$ cat config.mk
export PLATFORM = asap7
export DESIGN_NAME = spi_dac_cmd_master_flat
export DESIGN_NICKNAME = d
export VERILOG_FILES = /design/src/rtl/spi_ctrl_pkg.sv /design/src/rtl/spi_dac_cmd_master_if.sv /design/src/rtl/spi_dac_cmd_master_sync_fifo.sv /design/src/rtl/spi_dac_cmd_master.sv /design/src/flat_wrapper.sv
export SDC_FILE = /design/constraint.sdc
export NUM_CORES = 1
export LEC_CHECK = 0
export BUFFER_PORTS_ARGS = -buffer_cell BUFx2_ASAP7_75t_R
export CAP_MARGIN = 25
export CORE_ASPECT_RATIO = 1.5
export CORE_MARGIN = 1
export CORE_UTILIZATION = 40
export CORNER = BC
export CTS_BUF_LIST = BUFx4_ASAP7_75t_R BUFx8_ASAP7_75t_R
export CTS_CLUSTER_SIZE = 20
export DETAILED_ROUTE_END_ITERATION = 16
export MAX_ROUTING_LAYER = M5
export PLACE_DENSITY = 0.55
export SKIP_CTS_REPAIR_TIMING = 1
export SYNTH_ARGS = -nofsm -noshare
export SYNTH_HDL_FRONTEND = slang
export SYNTH_SLANG_ARGS = --single-unit
$ cat constraint.sdc
# times in ps, capacitances in fF
create_clock -name clk -period 270 [get_ports clk]
set_clock_uncertainty 10 [all_clocks]
set_input_delay 13.5 -clock clk [delete_from_list [all_inputs] [get_ports clk]]
set_output_delay 13.5 -clock clk [all_outputs]
set_load 0.5 [all_outputs]
$ cat src/rtl/spi_ctrl_pkg.sv
// Shared SPI control definitions: master FSM states, SPI mode constants and
// the DDS control word width used by the DDS/DAC related blocks.
package spi_ctrl_pkg;

    typedef enum logic [2:0] {
        ST_IDLE,
        ST_CHECK,
        ST_SETUP,
        ST_SHIFT,
        ST_HOLD,
        ST_GAP
    } state_e;

    localparam bit MODE_CPOL0 = 1'b0;
    localparam bit MODE_CPOL1 = 1'b1;
    localparam bit MODE_CPHA0 = 1'b0;

    localparam int unsigned DDS_CTRL_W = 16;

    // Index width for n channels, never below one bit.
    function automatic int unsigned clog2_min1(input int unsigned n);
        return (n <= 2) ? 32'd1 : 32'($clog2(n));
    endfunction

endpackage

$ cat src/rtl/spi_dac_cmd_master_if.sv
// Command handshake between the register/control block and the SPI master.
interface spi_dac_cmd_if
    import spi_ctrl_pkg::*;
#(
    parameter int unsigned DATA_W = DDS_CTRL_W,
    parameter int unsigned CS_W   = 1
);
    logic [DATA_W-1:0] cmd_data;
    logic [CS_W-1:0]   cmd_cs;
    logic              cmd_valid;
    logic              cmd_ready;

    modport master (output cmd_data, cmd_cs, cmd_valid, input cmd_ready);
    modport slave  (input cmd_data, cmd_cs, cmd_valid, output cmd_ready);
endinterface

$ cat src/rtl/spi_dac_cmd_master_sync_fifo.sv
// Small synchronous FIFO with registered ready/empty/level; read data is
// presented combinationally from the head entry.
module sync_fifo #(
    parameter int unsigned WIDTH = 17,
    parameter int unsigned DEPTH = 4,
    localparam int unsigned LVL_W = $clog2(DEPTH + 1)
) (
    input  logic             clk,
    input  logic             rstn,
    input  logic [WIDTH-1:0] wr_data,
    input  logic             wr_valid,
    output logic             wr_ready,
    input  logic             rd_en,
    output logic [WIDTH-1:0] rd_data_c,
    output logic             empty,
    output logic [LVL_W-1:0] level
);
    localparam int unsigned AW = (DEPTH <= 2) ? 1 : $clog2(DEPTH);

    logic [WIDTH-1:0] mem_q [DEPTH];
    logic [AW-1:0]    wr_ptr_q, wr_ptr_d;
    logic [AW-1:0]    rd_ptr_q, rd_ptr_d;
    logic [LVL_W-1:0] cnt_q, cnt_d;
    logic             ready_q, ready_d;
    logic             empty_q, empty_d;
    logic             push, pop;

    assign push      = wr_valid && ready_q;
    assign pop       = rd_en && !empty_q;
    assign wr_ready  = ready_q;
    assign empty     = empty_q;
    assign level     = cnt_q;
    assign rd_data_c = mem_q[rd_ptr_q];

    // Pointer/count update; flags are registered from the next count.
    always_comb begin
        wr_ptr_d = wr_ptr_q;
        rd_ptr_d = rd_ptr_q;
        if (push) wr_ptr_d = wr_ptr_q + AW'(1);
        if (pop)  rd_ptr_d = rd_ptr_q + AW'(1);
        cnt_d   = cnt_q + LVL_W'(push) - LVL_W'(pop);
        ready_d = (cnt_d != LVL_W'(DEPTH));
        empty_d = (cnt_d == '0);
    end

    // Control state registers.
    always_ff @(posedge clk or negedge rstn) begin
        if (!rstn) begin
            wr_ptr_q <= '0;
            rd_ptr_q <= '0;
            cnt_q    <= '0;
            ready_q  <= 1'b1;
            empty_q  <= 1'b1;
        end else begin
            wr_ptr_q <= wr_ptr_d;
            rd_ptr_q <= rd_ptr_d;
            cnt_q    <= cnt_d;
            ready_q  <= ready_d;
            empty_q  <= empty_d;
        end
    end

    // Storage array, written on accepted pushes only.
    always_ff @(posedge clk) begin
        if (push) mem_q[wr_ptr_q] <= wr_data;
    end

endmodule

$ cat src/rtl/spi_dac_cmd_master.sv
// Multi-channel SPI write master for DDS/DAC control words: command FIFO,
// per-word chip select, programmable SCK divider and per-channel suppression
// of repeated words.
module spi_dac_cmd_master
    import spi_ctrl_pkg::*;
#(
    parameter int unsigned DATA_W     = DDS_CTRL_W,
    parameter int unsigned NUM_CS     = 2,
    parameter int unsigned CS_W       = clog2_min1(NUM_CS),
    parameter int unsigned CLK_DIV    = 2,
    parameter int unsigned FIFO_DEPTH = 4,
    parameter int unsigned CS_GAP     = 2,
    parameter bit          CPOL       = MODE_CPOL0,
    parameter bit          DEDUP      = 1'b1
) (
    input  logic              clk,
    input  logic              rstn,
    spi_dac_cmd_if.slave      cmd,
    output logic              sck,
    output logic              mosi,
    output logic [NUM_CS-1:0] ss_n,
    output logic              busy,
    output logic              word_done,
    output logic              word_drop,
    output logic              cs_err
);
    localparam int unsigned ENTRY_W = CS_W + DATA_W;
    localparam int unsigned DIV_W   = 8;
    localparam int unsigned EDGE_W  = $clog2(2 * DATA_W + 1);
    localparam int unsigned SH_N    = 1 << CS_W;
    localparam int unsigned LVL_W   = $clog2(FIFO_DEPTH + 1);

    localparam logic [DIV_W-1:0]  DIV_LAST  = DIV_W'(CLK_DIV - 1);
    localparam logic [DIV_W-1:0]  GAP_LAST  = DIV_W'(CS_GAP - 1);
    localparam logic [EDGE_W-1:0] LAST_EDGE = EDGE_W'(2 * DATA_W - 1);
    localparam logic [CS_W:0]     NUM_CS_L  = (CS_W + 1)'(NUM_CS);

    logic [ENTRY_W-1:0] fifo_rd_data_c;
    logic               fifo_empty;
    logic [LVL_W-1:0]   fifo_level;
    logic               pop_c, push_c, cs_ok_c;

    state_e              state_q, state_d;
    logic [DIV_W-1:0]    div_q, div_d;
    logic [EDGE_W-1:0]   edge_q, edge_d;
    logic [DATA_W-1:0]   shreg_q, shreg_d;
    logic [DATA_W-1:0]   word_q, word_d;
    logic [CS_W-1:0]     cs_q, cs_d;
    logic                sck_q, sck_d;
    logic                mosi_q, mosi_d;
    logic [NUM_CS-1:0]   ss_n_q, ss_n_d;
    logic                busy_q, busy_d;
    logic                word_done_q, word_done_d;
    logic                word_drop_q, word_drop_d;
    logic                cs_err_q, cs_err_d;
    logic [DATA_W-1:0]   shadow_q [SH_N];
    logic [DATA_W-1:0]   shadow_d [SH_N];
    logic [SH_N-1:0]     shadow_valid_q, shadow_valid_d;

    sync_fifo #(
        .WIDTH (ENTRY_W),
        .DEPTH (FIFO_DEPTH)
    ) u_fifo (
        .clk       (clk),
        .rstn      (rstn),
        .wr_data   ({cmd.cmd_cs, cmd.cmd_data}),
        .wr_valid  (cmd.cmd_valid),
        .wr_ready  (cmd.cmd_ready),
        .rd_en     (pop_c),
        .rd_data_c (fifo_rd_data_c),
        .empty     (fifo_empty),
        .level     (fifo_level)
    );

    assign pop_c   = (state_q == ST_IDLE) && !fifo_empty;
    assign push_c  = cmd.cmd_valid && cmd.cmd_ready;
    assign cs_ok_c = ({1'b0, cs_q} < NUM_CS_L);

    assign sck       = sck_q;
    assign mosi      = mosi_q;
    assign ss_n      = ss_n_q;
    assign busy      = busy_q;
    assign word_done = word_done_q;
    assign word_drop = word_drop_q;
    assign cs_err    = cs_err_q;

    // Word sequencing: pop, check channel/dedup, then frame and shift the word.
    always_comb begin
        state_d        = state_q;
        div_d          = div_q;
        edge_d         = edge_q;
        shreg_d        = shreg_q;
        word_d         = word_q;
        cs_d           = cs_q;
        sck_d          = sck_q;
        mosi_d         = mosi_q;
        ss_n_d         = ss_n_q;
        shadow_d       = shadow_q;
        shadow_valid_d = shadow_valid_q;
        word_done_d    = 1'b0;
        word_drop_d    = 1'b0;
        cs_err_d       = 1'b0;

        case (state_q)
            ST_IDLE: begin
                if (!fifo_empty) begin
                    {cs_d, word_d} = fifo_rd_data_c;
                    shreg_d        = fifo_rd_data_c[DATA_W-1:0];
                    state_d        = ST_CHECK;
                end
            end
            ST_CHECK: begin
                if (!cs_ok_c) begin
                    cs_err_d    = 1'b1;
                    word_drop_d = 1'b1;
                    state_d     = ST_IDLE;
                end else if (DEDUP && shadow_valid_q[cs_q] && (shadow_q[cs_q] == word_q)) begin
                    word_drop_d = 1'b1;
                    state_d     = ST_IDLE;
                end else begin
                    ss_n_d  = ~(NUM_CS'(1) << cs_q);
                    mosi_d  = shreg_q[DATA_W-1];
                    div_d   = '0;
                    state_d = ST_SETUP;
                end
            end
            ST_SETUP: begin
                if (div_q == DIV_LAST) begin
                    div_d   = '0;
                    edge_d  = '0;
                    state_d = ST_SHIFT;
                end else begin
                    div_d = div_q + DIV_W'(1);
                end
            end
            ST_SHIFT: begin
                if (div_q == DIV_LAST) begin
                    div_d  = '0;
                    sck_d  = ~sck_q;
                    edge_d = edge_q + EDGE_W'(1);
                    // Odd toggles return sck to idle: launch the next bit there.
                    if (edge_q[0]) begin
                        if (edge_q == LAST_EDGE) begin
                            state_d = ST_HOLD;
                        end else begin
                            shreg_d = {shreg_q[DATA_W-2:0], 1'b0};
                            mosi_d  = shreg_d[DATA_W-1];
                        end
                    end
                end else begin
                    div_d = div_q + DIV_W'(1);
                end
            end
            ST_HOLD: begin
                if (div_q == DIV_LAST) begin
                    div_d                  = '0;
                    ss_n_d                 = '1;
                    mosi_d                 = 1'b0;
                    shadow_d[cs_q]         = word_q;
                    shadow_valid_d[cs_q]   = 1'b1;
                    word_done_d            = 1'b1;
                    state_d                = ST_GAP;
                end else begin
                    div_d = div_q + DIV_W'(1);
                end
            end
            ST_GAP: begin
                if (div_q == GAP_LAST) begin
                    div_d   = '0;
                    state_d = ST_IDLE;
                end else begin
                    div_d = div_q + DIV_W'(1);
                end
            end
            default: state_d = ST_IDLE;
        endcase

        busy_d = (state_d != ST_IDLE) || push_c || (fifo_level > LVL_W'(pop_c));
    end

    // State and output registers; reset aborts any word in flight.
    always_ff @(posedge clk or negedge rstn) begin
        if (!rstn) begin
            state_q        <= ST_IDLE;
            div_q          <= '0;
            edge_q         <= '0;
            shreg_q        <= '0;
            word_q         <= '0;
            cs_q           <= '0;
            sck_q          <= CPOL;
            mosi_q         <= 1'b0;
            ss_n_q         <= '1;
            busy_q         <= 1'b0;
            word_done_q    <= 1'b0;
            word_drop_q    <= 1'b0;
            cs_err_q       <= 1'b0;
            shadow_q       <= '{default: '0};
            shadow_valid_q <= '0;
        end else begin
            state_q        <= state_d;
            div_q          <= div_d;
            edge_q         <= edge_d;
            shreg_q        <= shreg_d;
            word_q         <= word_d;
            cs_q           <= cs_d;
            sck_q          <= sck_d;
            mosi_q         <= mosi_d;
            ss_n_q         <= ss_n_d;
            busy_q         <= busy_d;
            word_done_q    <= word_done_d;
            word_drop_q    <= word_drop_d;
            cs_err_q       <= cs_err_d;
            shadow_q       <= shadow_d;
            shadow_valid_q <= shadow_valid_d;
        end
    end

endmodule
$ cat src/flat_wrapper.sv
// flat-port wrapper written by rule: the top's interface ports become plain ports
module spi_dac_cmd_master_flat import spi_ctrl_pkg::*;
#(
    parameter int unsigned DATA_W     = DDS_CTRL_W,
    parameter int unsigned NUM_CS     = 2,
    parameter int unsigned CS_W       = clog2_min1(NUM_CS),
    parameter int unsigned CLK_DIV    = 2,
    parameter int unsigned FIFO_DEPTH = 4,
    parameter int unsigned CS_GAP     = 2,
    parameter bit          CPOL       = MODE_CPOL0,
    parameter bit          DEDUP      = 1'b1
)
  (clk, rstn, sck, mosi, ss_n, busy, word_done, word_drop, cs_err, cmd_cmd_data, cmd_cmd_cs, cmd_cmd_valid, cmd_cmd_ready);
  spi_dac_cmd_if #(.DATA_W(DATA_W), .CS_W(CS_W)) cmd_i ();
  input  logic clk;
  input  logic rstn;
  output logic sck;
  output logic mosi;
  output logic [NUM_CS-1:0] ss_n;
  output logic busy;
  output logic word_done;
  output logic word_drop;
  output logic cs_err;
  input wire logic [$bits(cmd_i.cmd_data)-1:0] cmd_cmd_data;
  input wire logic [$bits(cmd_i.cmd_cs)-1:0] cmd_cmd_cs;
  input wire logic [$bits(cmd_i.cmd_valid)-1:0] cmd_cmd_valid;
  output wire logic [$bits(cmd_i.cmd_ready)-1:0] cmd_cmd_ready;
  assign cmd_i.cmd_data = cmd_cmd_data;
  assign cmd_i.cmd_cs = cmd_cmd_cs;
  assign cmd_i.cmd_valid = cmd_cmd_valid;
  assign cmd_cmd_ready = cmd_i.cmd_ready;
  spi_dac_cmd_master #(.DATA_W(DATA_W), .NUM_CS(NUM_CS), .CS_W(CS_W), .CLK_DIV(CLK_DIV), .FIFO_DEPTH(FIFO_DEPTH), .CS_GAP(CS_GAP), .CPOL(CPOL), .DEDUP(DEDUP)) u_core (.clk(clk), .rstn(rstn), .cmd(cmd_i), .sck(sck), .mosi(mosi), .ss_n(ss_n), .busy(busy), .word_done(word_done), .word_drop(word_drop), .cs_err(cs_err));
endmodule
# After elaboration in Yosys (flattened, before gate mapping)
# Memories as Yosys holds them, arrays and structs flattened.
# Cells that the tools add are included.
op_classes:
  addsub: 6
  order_cmp: 5
  eq_ne: 16
  shifts: 1
  mux: 45
  n_bitwise: 5
  reduce_logical: 26
op_table:
  columns: ["operator", "n"]
  rows:
  - ["$mux W16", 8]
  - ["$bwmux W32", 1]
  - ["$pmux W16 S2", 1]
  - ["$mux W3", 7]
  - ["$pmux W3 S6", 1]
  - ["$demux W16 S1", 1]
  - ["$eq A16 B16 Y1", 1]
  - ["$mux W8", 2]
  - ["$pmux W8 S2", 1]
  - ["$mux W1", 14]
  - ["$mux W6", 2]
  - ["$pmux W6 S2", 1]
  - ["$add A8 B1 Y8 const B", 1]
  - ["$eq A8 B1 Y1 const B", 1]
  - ["$ne A2 B1 Y1 const B", 4]
  - ["$reduce_and A2 Y1", 4]
  - ["$reduce_bool A2 Y1", 4]
  - ["$add A6 B1 Y6 const B", 1]
  - ["$eq A3 B2 Y1 const B", 2]
  - ["$eq A3 B3 Y1 const B", 2]
  - ["$eq A6 B5 Y1 const B", 1]
  - ["$logic_and A1 B1 Y1", 6]
  - ["$logic_not A3 Y1", 2]
  - ["$mux W2", 3]
  - ["other kinds (26)", 33]
totals:
  ff_bits: 100
  ramBits: 68
  out_inout_bits: 9
  word_cells: 125
  n_memories: 1
memory_table:
  columns: ["name", "depth", "word_bits", "read_ports", "rd_ports_with_merged_regs", "write_ports", "line_no", "text"]
  rows:
  - ["u_core.u_fifo.mem_q", 4, 17, 1, 0, 1, "spi_dac_cmd_master_sync_fifo.sv:20", "logic [WIDTH-1:0] mem_q [DEPTH];"]

# Longest topological paths before layout
# Gate-level depths: netlist of the first run.
depth:
  depth_word: 11
  ltp_mapped: 10
  mapped_depth_nobuf: 8

# Modules after synthesis
# From an unflattened synthesis of the first run, not the netlist that was laid out.
unflattened:
  hier_cells: 860
  hier_area_um2: 122.559
modules_own_cells:
  columns: ["mod", "n_inst", "cells_each", "area_per_inst_um2"]
  rows:
  - ["spi_dac_cmd_master", 1, 464, 69.911]
  - ["sync_fifo", 1, 396, 52.648]

# Least setup slack after synthesis of the first run
# No wires, ideal clock.
synth_timing:
  path_type: "reg2reg"
  start: "reg u_core.cs_q"
  end: "reg u_core.div_q[5]"
  arrival_time_ps: 233.4
  slack_ps: 11.2
  stages_incl_launch_ff: 10
  period_less_slack_ps: 258.8
  path_cell_list: "DFFASRHQNx1 -> BUFx2 -> AND2x2 -> AO21x1 -> XOR2x2 -> OR4x1 -> OR3x1 -> OR3x1 -> BUFx2 -> AOI22x1"
synth_via:
  elab_chain_cells: 8
synth_rtl:
  columns: ["item", "line_no", "text"]
  rows:
  - ["from (decl)", "spi_dac_cmd_master.sv:48", "logic [CS_W-1:0] cs_q, cs_d;"]
  - ["from (signal assigned)", "spi_dac_cmd_master.sv:205", "cs_q <= cs_d;"]
  - ["$not A1 Y2 (not written as such)", "spi_dac_cmd_master.sv:117", "end else if (DEDUP && shadow_valid_q[cs_q] && (shadow_q[cs_q] == word_q)) begin"]
  - ["$mux W16 (not written as such) (3 in series)", "spi_dac_cmd_master.sv:117", null]
  - ["$eq A16 B16 Y1", "spi_dac_cmd_master.sv:117", null]
  - ["$logic_and A1 B1 Y1 (*)", "spi_dac_cmd_master.sv:117", null]
  - ["$ne A2 B2 Y1 (no line) (*)", null, null]
  - ["$reduce_and A2 Y1 (no line) (*)", null, null]
  - ["to (signal assigned)", "spi_dac_cmd_master.sv:201", "div_q <= div_d;"]
  - ["to (decl)", "spi_dac_cmd_master.sv:44", "logic [DIV_W-1:0] div_q, div_d;"]
# Mark *: on every way between the ends. The rest lies on a longest branch, timed or not. The select of a mux whose other input is x is not followed.
# A chain may end at the register's enable or synchronous reset.

# Final worst setup path of the first run
# Same ends and word-level chain as after synthesis.

==> results_dict.tcl, run 1 <==
set metrics [dict create \
    outcome "complete, no violations" \
    crit_type "reg2reg" \
    hpwl_mm 1.52 \
    gr-usage-m2_pct 16.2 \
    use_m3_pct 15.6 \
    start_util_pct 40.5 \
    maxSlewViolCount 0 \
    drive_gt1_share_pct 35.4 \
    wl_per_cell_um 1.79 \
    yosysTopAreaCell "DFFASRHQNx1" \
    grt_max_degree 42 \
    dr_wl_m4_um 90 \
    yosysWarnings 1 \
    cts_sinks 168 \
    arrival_ps 295 \
    cts_root_buffer "BUFx4" \
    place_congestion 0.594 \
    yosysUniqueCellTypes 35 \
    overflow 0 \
    dpl_worst_slack_ps 13.1 \
    rsz0062_at_grt "no" \
    routed_wl_mm 2.22 \
    grt_use_m4_pct 1.81 \
    leakage_nw 81.3 \
    synth_top_area_share_pct 31.5 \
    diodes 0 \
    crit_path_end_kind "flop" \
    drc 0 \
    setup_tns_ps 0 \
    period_share_pct 96.4 \
    routed-wl-m3_mm 1.20 \
    numCtsBuffers 17 \
    maxCapViolations 0 \
    die_h_um 23.2 \
    m2_length_um 894 \
    die-area_um2 376 \
    path_max_fanout 20 \
    powerDensity_nw_per_um2 20300 \
    fin_ws_ps 9.81 \
    max_freq_mhz 3840 \
    syn_avg_cell_area_um2 0.142 \
    setup_viol 0 \
    drt_iter0_markers 125 \
    cp_slowest_cell "DFFASRHQNx1" \
    ys_top_cells_by_area "DFFASRHQNx1, DFFHQNx1, AO21x1" \
    syn_area_um2 120 \
    ctsLongestPathBuffers 2 \
    place.port_buffers 27 \
    grt-busiest-layer "M2" \
    min_path_type "in2async" \
    grt_pass1_vias 6972 \
    maxSlewHeadroom_pct 63.7 \
    core-area_um2 297 \
    crit_family "simple AND/OR/NAND/NOR gates" \
    critical-path-max-stage-delay_ps 46 \
    critPathRequiredTime_ps 305 \
    mostFrequentLayoutCells "BUFx2, AO21x1, DFFASRHQNx1, TIEHIx1, NAND2x1" \
    layout_min_cycle_time_ps 260 \
    hold_violations 0 \
    cp_common_cell "OR3x1" \
    die_width_um 16.2 \
    pin_count 29 \
    worstPathCellList "BUFx6f, AND2x2, AO21x1, XOR2x2, OR4x1, OR3x1, OR3x1, AOI22x1" \
    insertion_delay_ps 61 \
    synth_seq_cells 168 \
    nets 1094 \
    synthFlopType "DFFASRHQNx1" \
    drt-vias-per-instance 6.30 \
    first_pass_iters 3 \
    grt_pass1_wl_mm 3.50 \
    grt_usage_pct 9.52 \
    yosysSeqAreaShare_pct 48.0 \
    synthArstFlopShare_pct 59.5 \
    num_vias 7824 \
    htreeDepth 4 \
    ir_drop_uv 5910 \
    path_clk_slew_ps 14 \
    area_growth_pct 18.1 \
    drtAntennaViolNets 0 \
    cp_num_buf_inv 1 \
    synthCells 847 \
    setup.worst_path.start_class "flop" \
    placementRows 78 \
    layout_commonest_cell "BUFx2" \
    cts_tree "done" \
    tightest_slew_ps 116 \
]
worst reg2reg max path, stage delays in order (launching register included):
cell         delay, ps
DFFASRHQNx1         46
BUFx6f              22
AND2x2              20
AO21x1              16
XOR2x2              19
OR4x1               27
OR3x1               26
OR3x1               41
AOI22x1             17
cell type report:
cell class	count	area, um^2
Sequential cell	168	57.7
Clock buffer	20	3.28
Inverter	57	2.49
Tie cell	101	4.42
Timing Repair Buffer	161	12.7
Fill cell	1568	155
Multi-Input combinational cell	567	56.0
Clock inverter	12	0.787
Tap cell	156	4.55
kinds of logic after synthesis:
group	count (synthesis)	synth area share [%]
flops	168	48.0
other cells	2	0.0727
fa+ha+maj	1	0.170
buf+inv	110	5.36
compound gates	262	22.6
simple gates	282	20.9
xor+xnor	22	2.93
state kept, by name (all words and copies together), names as in the netlist, 2 cells and up:
name,count
u_core.u_fifo.mem_q,68
u_core.shadow_q,32
u_core.shreg_q,16
u_core.word_q,16
u_core.div_q,8
u_core.edge_q,6
u_core.state_q,3
u_core.u_fifo.level,3
u_core.shadow_valid_q,2
u_core.ss_n,2
u_core.u_fifo.rd_ptr_q,2
u_core.u_fifo.wr_ptr_q,2
metrics by stage:
| step | cell area [um^2] | util (%) | total power [mW] | std cells | hold slack [ps] |
|---|---|---|---|---|---|
| after floorplan | 125 | - | 2.04 | 946 | -22.3 |
| after global placement | 131 | 44.1 | 2.14 | 1114 | 23.3 |
| after detailed placement | 131 | 44.1 | 2.14 | 1114 | 23.1 |
| after CTS | 135 | 45.5 | 2.81 | 1146 | -44.3 |
| after global routing | 142 | 47.9 | 2.98 | 1242 | 3.31 |
| final | 142 | 47.9 | 2.88 | 1242 | 4.52 |
worst paths after layout:
check	from	to	slack (ps)	cells past startpoint
worst min-delay path	rstn	u_core.sck	5	5
max in group asynchronous	rstn	u_core.ss_n[1]	185	5
min in group clk	cmd_cmd_data[11]	u_core.u_fifo.mem_q[1][11]	7	6
worst max-delay path	u_core.cs_q	u_core.div_q[5]	10	8
worst min register to register	u_core.shadow_valid_q[0]	u_core.shadow_valid_q[0]	28	1
worst max register to register	u_core.cs_q	u_core.div_q[5]	10	8
where the power goes:
group          switching, mW  internal, mW
logic                  0.378         0.527
registers              0.163          1.14
clock network          0.341         0.329
metal layers:
layer / up-vias / part of all wire [%]
M7: - / 0
M3: 203 / 54
M1: 3158 / -
M5: 0 / 1.5
M4: 29 / 4.1
M2: 4434 / 40
M6: 0 / 0
synthesized netlist by cell type (2+ instances only):
master       instances
OR4x1               10
INVx1               57
OAI22x1              3
AOI22x1              3
OR3x1               19
AOI21x1             35
AND4x1               3
OA33x2               2
AND3x1              15
XNOR2x2             10
NOR2x1              73
BUFx2               51
OR2x2               19
AOI211x1             2
OA21x2              63
AO32x1               2
DFFHQNx1            68
AND2x2              62
AO22x1               3
NAND2x1             78
OAI21x1             25
DFFASRHQNx1        100
AO21x1             103
XOR2x2              12
OA211x2             19
Power figures use the tool's default switching activity.
==> run 2: changes to the inputs <==
- SYNTH_HIERARCHICAL: unset -> 1
- SYNTH_MINIMUM_KEEP_SIZE: unset -> 0
==> results_dict.tcl, run 2 <==
set metrics [dict create \
    place_congestion 0.598 \
    die_width_um 16.3 \
    wl_per_cell_um 1.77 \
    path_max_fanout 14 \
    min_path_type "in2reg" \
    syn_area_um2 123 \
    crit_type "reg2reg" \
    mostFrequentLayoutCells "BUFx2, DFFASRHQNx1, TIEHIx1" \
    path_clk_slew_ps 14 \
    ys_top_cells_by_area "DFFASRHQNx1, DFFHQNx1, AO21x1" \
    postLayoutCoreUtil_pct 46.6 \
    max_freq_mhz 3850 \
    drc 0 \
    yosysTopAreaCell "DFFASRHQNx1" \
    drt_iter0_markers 176 \
    cts_tree "done" \
    crit_family "simple AND/OR/NAND/NOR gates" \
    core-area_um2 304 \
    grt_max_degree 35 \
    powerDensity_nw_per_um2 20300 \
    arrival_ps 294 \
    cp_slowest_cell "DFFASRHQNx1" \
    synth_commonest_cells "DFFASRHQNx1, AO21x1, NAND2x1" \
    yosysUniqueCellTypes 37 \
    p_total_mw 2.87 \
    period_share_pct 96.3 \
    leakage_nw 81.8 \
    syn_avg_cell_area_um2 0.143 \
    synthCells 860 \
    yosysWarnings 34 \
    first_pass_iters 3 \
    drt-vias-per-instance 6.31 \
    cts_root_buffer "BUFx8" \
    nFillCells 1619 \
    grt_pass1_wl_mm 3.43 \
    diodes 0 \
    largest_reg_flops 68 \
    yosysSeqAreaShare_pct 47.1 \
    setup_viol 0 \
    maxCapViolations 0 \
    crit_path_end_kind "flop" \
    htreeDepth 4 \
    synth_seq_cells 168 \
    grt_pass1_vias 6947 \
    reg.largest.list "u_core/u_fifo/mem_q (68), u_core/shadow_q (32)" \
    ir_drop_uv 5890 \
    routed_wl_mm 2.20 \
    pin_count 29 \
    synthFlopType "DFFASRHQNx1" \
    yosys.cell_count.top_type "DFFASRHQNx1" \
    cp_common_cell "OR4x1" \
    cts_sinks 168 \
    rsz0062_at_grt "no" \
    placementRows 79 \
    drtAntennaViolNets 0 \
    synthArstFlopShare_pct 59.5 \
    hold_violations 0 \
    overflow 0 \
    area_growth_pct 15.5 \
    multiInputGateArea_um2 55.5 \
    maxSlewHeadroom_pct 69.4 \
    place.port_buffers 27 \
    cp_num_buf_inv 1 \
    setup.worst_path.start_class "flop" \
    numCtsBuffers 17 \
    layout_min_cycle_time_ps 260 \
    outcome "complete, no violations" \
    maxSlewViolCount 0 \
    ctsLongestPathBuffers 2 \
    top_register "u_core/u_fifo/mem_q" \
    die-area_um2 382 \
    layout_commonest_cell "BUFx2" \
    num_vias 7831 \
    grt_usage_pct 9.15 \
    start_util_pct 40.3 \
    nets 1092 \
    drive_gt1_share_pct 32.8 \
    worstPathCellList "BUFx3, AND2x2, AO21x1, XOR2x2, OR4x1, OR3x1, OA21x2, OR4x1" \
    critical-path-max-stage-delay_ps 52 \
    hpwl_mm 1.51 \
    critPathRequiredTime_ps 305 \
    die_h_um 23.4 \
    synth_top_area_share_pct 30.9 \
    regArea_um2 57.7 \
    insertion_delay_ps 51 \
    tightest_slew_ps 97.8 \
]
[run 2: changes by cell type after synthesis, moves of 17 or more]
cell     change
AO21x2      +26
OAI21x1     -21
AND3x1      +24
OA21x2      -17
OA211x2     +19
AND2x2      -31
BUFx2       -25
[run 2: path summary, 6_finish.rpt]
kind                                     start                          to  slack (ps)  depth (start not counted)
max                                u_core/cs_q                 u_core/busy          10                          8
min                           cmd_cmd_data[11]  u_core/u_fifo/mem_q[2][11]           6                          5
max reg2reg                        u_core/cs_q                 u_core/busy          10                          8
min reg2reg                u_core/shadow_q[16]         u_core/shadow_q[16]          29                          1
max in group asynchronous                 rstn      u_core/u_fifo/wr_ready         184                          5
min in group asynchronous                 rstn             u_core/div_q[2]           7                          5
[run 2: metrics by stage]
| step | setup slack, ps | cells | hold WS [ps] | instance area, um^2 | TNS, ps |
|---|---|---|---|---|---|
| floorplan | -13.5 | 958 | -22.3 | 127 | -16.6 |
| global placement | 13.1 | 1134 | 23.3 | 132 | 0 |
| detailed placement | 11.6 | 1134 | 23.6 | 132 | 0 |
| CTS | 8.87 | 1166 | -33.9 | 136 | 0 |
| global route | 2.54 | 1242 | 2.39 | 142 | 0 |
| finish | 10.1 | 1242 | 6.36 | 142 | 0 |
[run 2: cell families (layout without fill, tap and decap cells)]
kind of cell / after synthesis / after routing / share of synthesized area [%]
and+or+nand+nor: 274 / 274 / 20.2
AOI/OAI and AO/OA: 268 / 268 / 22.5
DFF: 168 / 168 / 47.1
buffers and inverters: 128 / 254 / 7.61
xor gates and xnor gates: 18 / 18 / 2.36
other: 3 / 101 / 0.107
adders and majority gates: 1 / 1 / 0.167
[run 2: worst reg2reg max path: stages, from the launching register on]
cell         delay [ps]
DFFASRHQNx1          52
BUFx3                28
AND2x2               19
AO21x1               16
XOR2x2               19
OR4x1                32
OR3x1                29
OA21x2               25
OR4x1                26
[run 2: final cells by class]
cell class | instances | area share, %
clock buffer | 20 | 2.37
timing repair buffer | 146 | 8.26
tie | 101 | 3.12
clock inverter | 12 | 0.566
tap | 158 | 3.25
inverter | 76 | 2.47
sequential | 168 | 40.8
multi-input combinational | 561 | 39.2
[run 2: report_power, final]
group | internal (mW) | switching, mW | total [mW]
Clock | 0.336 | 0.343 | 0.679
Combinational | 0.513 | 0.382 | 0.894
Sequential | 1.14 | 0.161 | 1.30
Total | 1.99 | 0.886 | 2.87
[run 2: routing by layer]
metal	global-route usage, %	routed length, um
M4	1.79	81
M2	15.1	888
M5	2.14	45
M6	-	0
M7	-	0
M3	15.1	1180
==> run 3: changes to the inputs <==
- RECOVER_POWER: unset -> 50
==> results_dict.tcl, run 3 (synthesis gave the netlist of run 2 again) <==
set metrics [dict create \
    period_share_pct 96.4 \
    routed_wl_mm 2.20 \
    mostFrequentLayoutCells "BUFx2, DFFASRHQNx1, TIEHIx1" \
    worstReg2RegStart "u_core/cs_q" \
    worstPathCellList "BUFx3, AND2x2, AO21x1, XOR2x2, OR4x1, OR3x1, OA21x2, OR4x1" \
    hold_violations 0 \
    maxCapViolations 0 \
    min_from "cmd_cmd_data[11]" \
    routed-wl-m3_mm 1.18 \
    die-area_um2 382 \
    reg2reg_slack_ps 10 \
    numCtsBuffers 17 \
    dr_wl_m4_um 83 \
    layout_min_cycle_time_ps 260 \
    multiInputGateArea_um2 55.3 \
    fin_area_um2 141 \
    postLayoutCoreUtil_pct 46.4 \
    place_congestion 0.598 \
    path_max_fanout 14 \
    drt-vias-per-instance 6.31 \
    reg.largest.list "u_core/u_fifo/mem_q (68), u_core/shadow_q (32)" \
    rsz0062_at_grt "no" \
    overflow 0 \
    diodes 0 \
    crit_path_end_kind "flop" \
    critPathRequiredTime_ps 305 \
    ir_drop_uv 5890 \
    m2_length_um 886 \
    setup.worst_path.start_class "flop" \
    core-area_um2 304 \
    placementRows 79 \
    path_clk_slew_ps 14 \
    grt_pass1_wl_mm 3.43 \
    regArea_um2 57.7 \
    first_pass_iters 3 \
    grt_max_degree 35 \
    insertion_delay_ps 51 \
    drtAntennaViolNets 0 \
    area_growth_pct 15.2 \
    r2r-end "u_core/busy" \
    hpwl_mm 1.51 \
    top_register "u_core/u_fifo/mem_q" \
    nFillCells 1617 \
    wl_per_cell_um 1.77 \
    outcome "complete, no violations" \
    max_freq_mhz 3840 \
    nets 1092 \
    layout_commonest_cell "BUFx2" \
    num_vias 7843 \
    drive_gt1_share_pct 32.7 \
    grt_usage_pct 9.15 \
    rr_worst_depth 8 \
    htreeDepth 4 \
    powerDensity_nw_per_um2 20300 \
    largest_reg_flops 68 \
    hold_path_end "u_core/u_fifo/mem_q[2][11]" \
    place_area_um2 132 \
    drc 0 \
    ctsLongestPathBuffers 2 \
    critical-path-max-stage-delay_ps 52 \
    cp_common_cell "OR4x1" \
    die_h_um 23.4 \
    cts_sinks 168 \
    leakage_nw 81.2 \
    min_path_type "in2reg" \
    arrival_ps 295 \
    pin_count 29 \
    cts_tree "done" \
    setup_viol 0 \
    place.port_buffers 27 \
    cp_slowest_cell "DFFASRHQNx1" \
    worstHoldPathCells 5 \
    die_width_um 16.3 \
    crit_type "reg2reg" \
    tightest_slew_ps 135 \
    maxSlewHeadroom_pct 57.9 \
    maxSlewViolCount 0 \
    start_util_pct 40.3 \
    drt_iter0_markers 161 \
    cts_root_buffer "BUFx8" \
    grt_pass1_vias 6947 \
]
run 3: cell count changes in the layout (fill, tap and decap cells not counted):
cell     change
NAND2x1      +1
AND5x2       -1
BUFx3        -5
AND5x1       +1
BUFx2        +7
BUFx6f       -2
NAND2x2      -1
run 3: metrics by stage:
step / hold WS, ps / cells / worst slack (ps) / total power, mW / TNS (ps)
after floorplan: -22.3 / 958 / -13.5 / 2.11 / -16.6
after global placement: 23.3 / 1134 / 13.1 / 2.13 / 0
after detailed placement: 23.6 / 1134 / 11.6 / 2.13 / 0
after CTS: -33.9 / 1166 / 8.87 / 2.81 / 0
after global routing: 2.39 / 1242 / 2.54 / 2.97 / 0
final: 6.36 / 1242 / 9.59 / 2.87 / 0
run 3: how the worst max path moves through the flow:
stage | endpoint | slack (ps) | from
2_1_floorplan | u_core/u_fifo/empty | -14 | u_core/state_q[0]
3_3_place_gp | u_core/busy | 13 | u_core/cs_q
3_5_place_dp | u_core/busy | 12 | u_core/cs_q
4_1_cts | u_core/busy | 9 | u_core/cs_q
5_1_grt | u_core/busy | 3 | u_core/cs_q
6_report | u_core/busy | 10 | u_core/cs_q
run 3: layout make-up:
class                           instances  share of cell area [%]
Tie cell                              101                    3.13
Sequential cell                       168                    40.9
Multi-Input combinational cell        561                    39.2
Timing Repair Buffer                  146                    8.13
Clock inverter                         12                   0.568
Tap cell                              158                    3.26
Clock buffer                           20                    2.38
Inverter                               76                    2.48
run 3: routing by layer:
metal  GRT usage [%]  vias to the layer above  share of wire [%]
M2              15.1                     4421                 40
M6                 -                        0                  0
M3              15.1                      196                 54
M4              1.79                       35                3.8
M7                 -                        -                  0
M1                 -                     3191                  -
M5              2.14                        0                2.0
run 3: where the power goes:
part,internal [mW],switching [mW]
registers,1.14,0.161
clock network,0.336,0.343
logic,0.511,0.381
run 3: worst max-delay path: cells and delay by family (launching register included):
family                    cells  cell delay (ps)
AOI/OAI and AO/OA             2               41
DFF                           1               52
buffers and inverters         1               27
and+or+nand+nor               4              105
xor gates and xnor gates      1               19
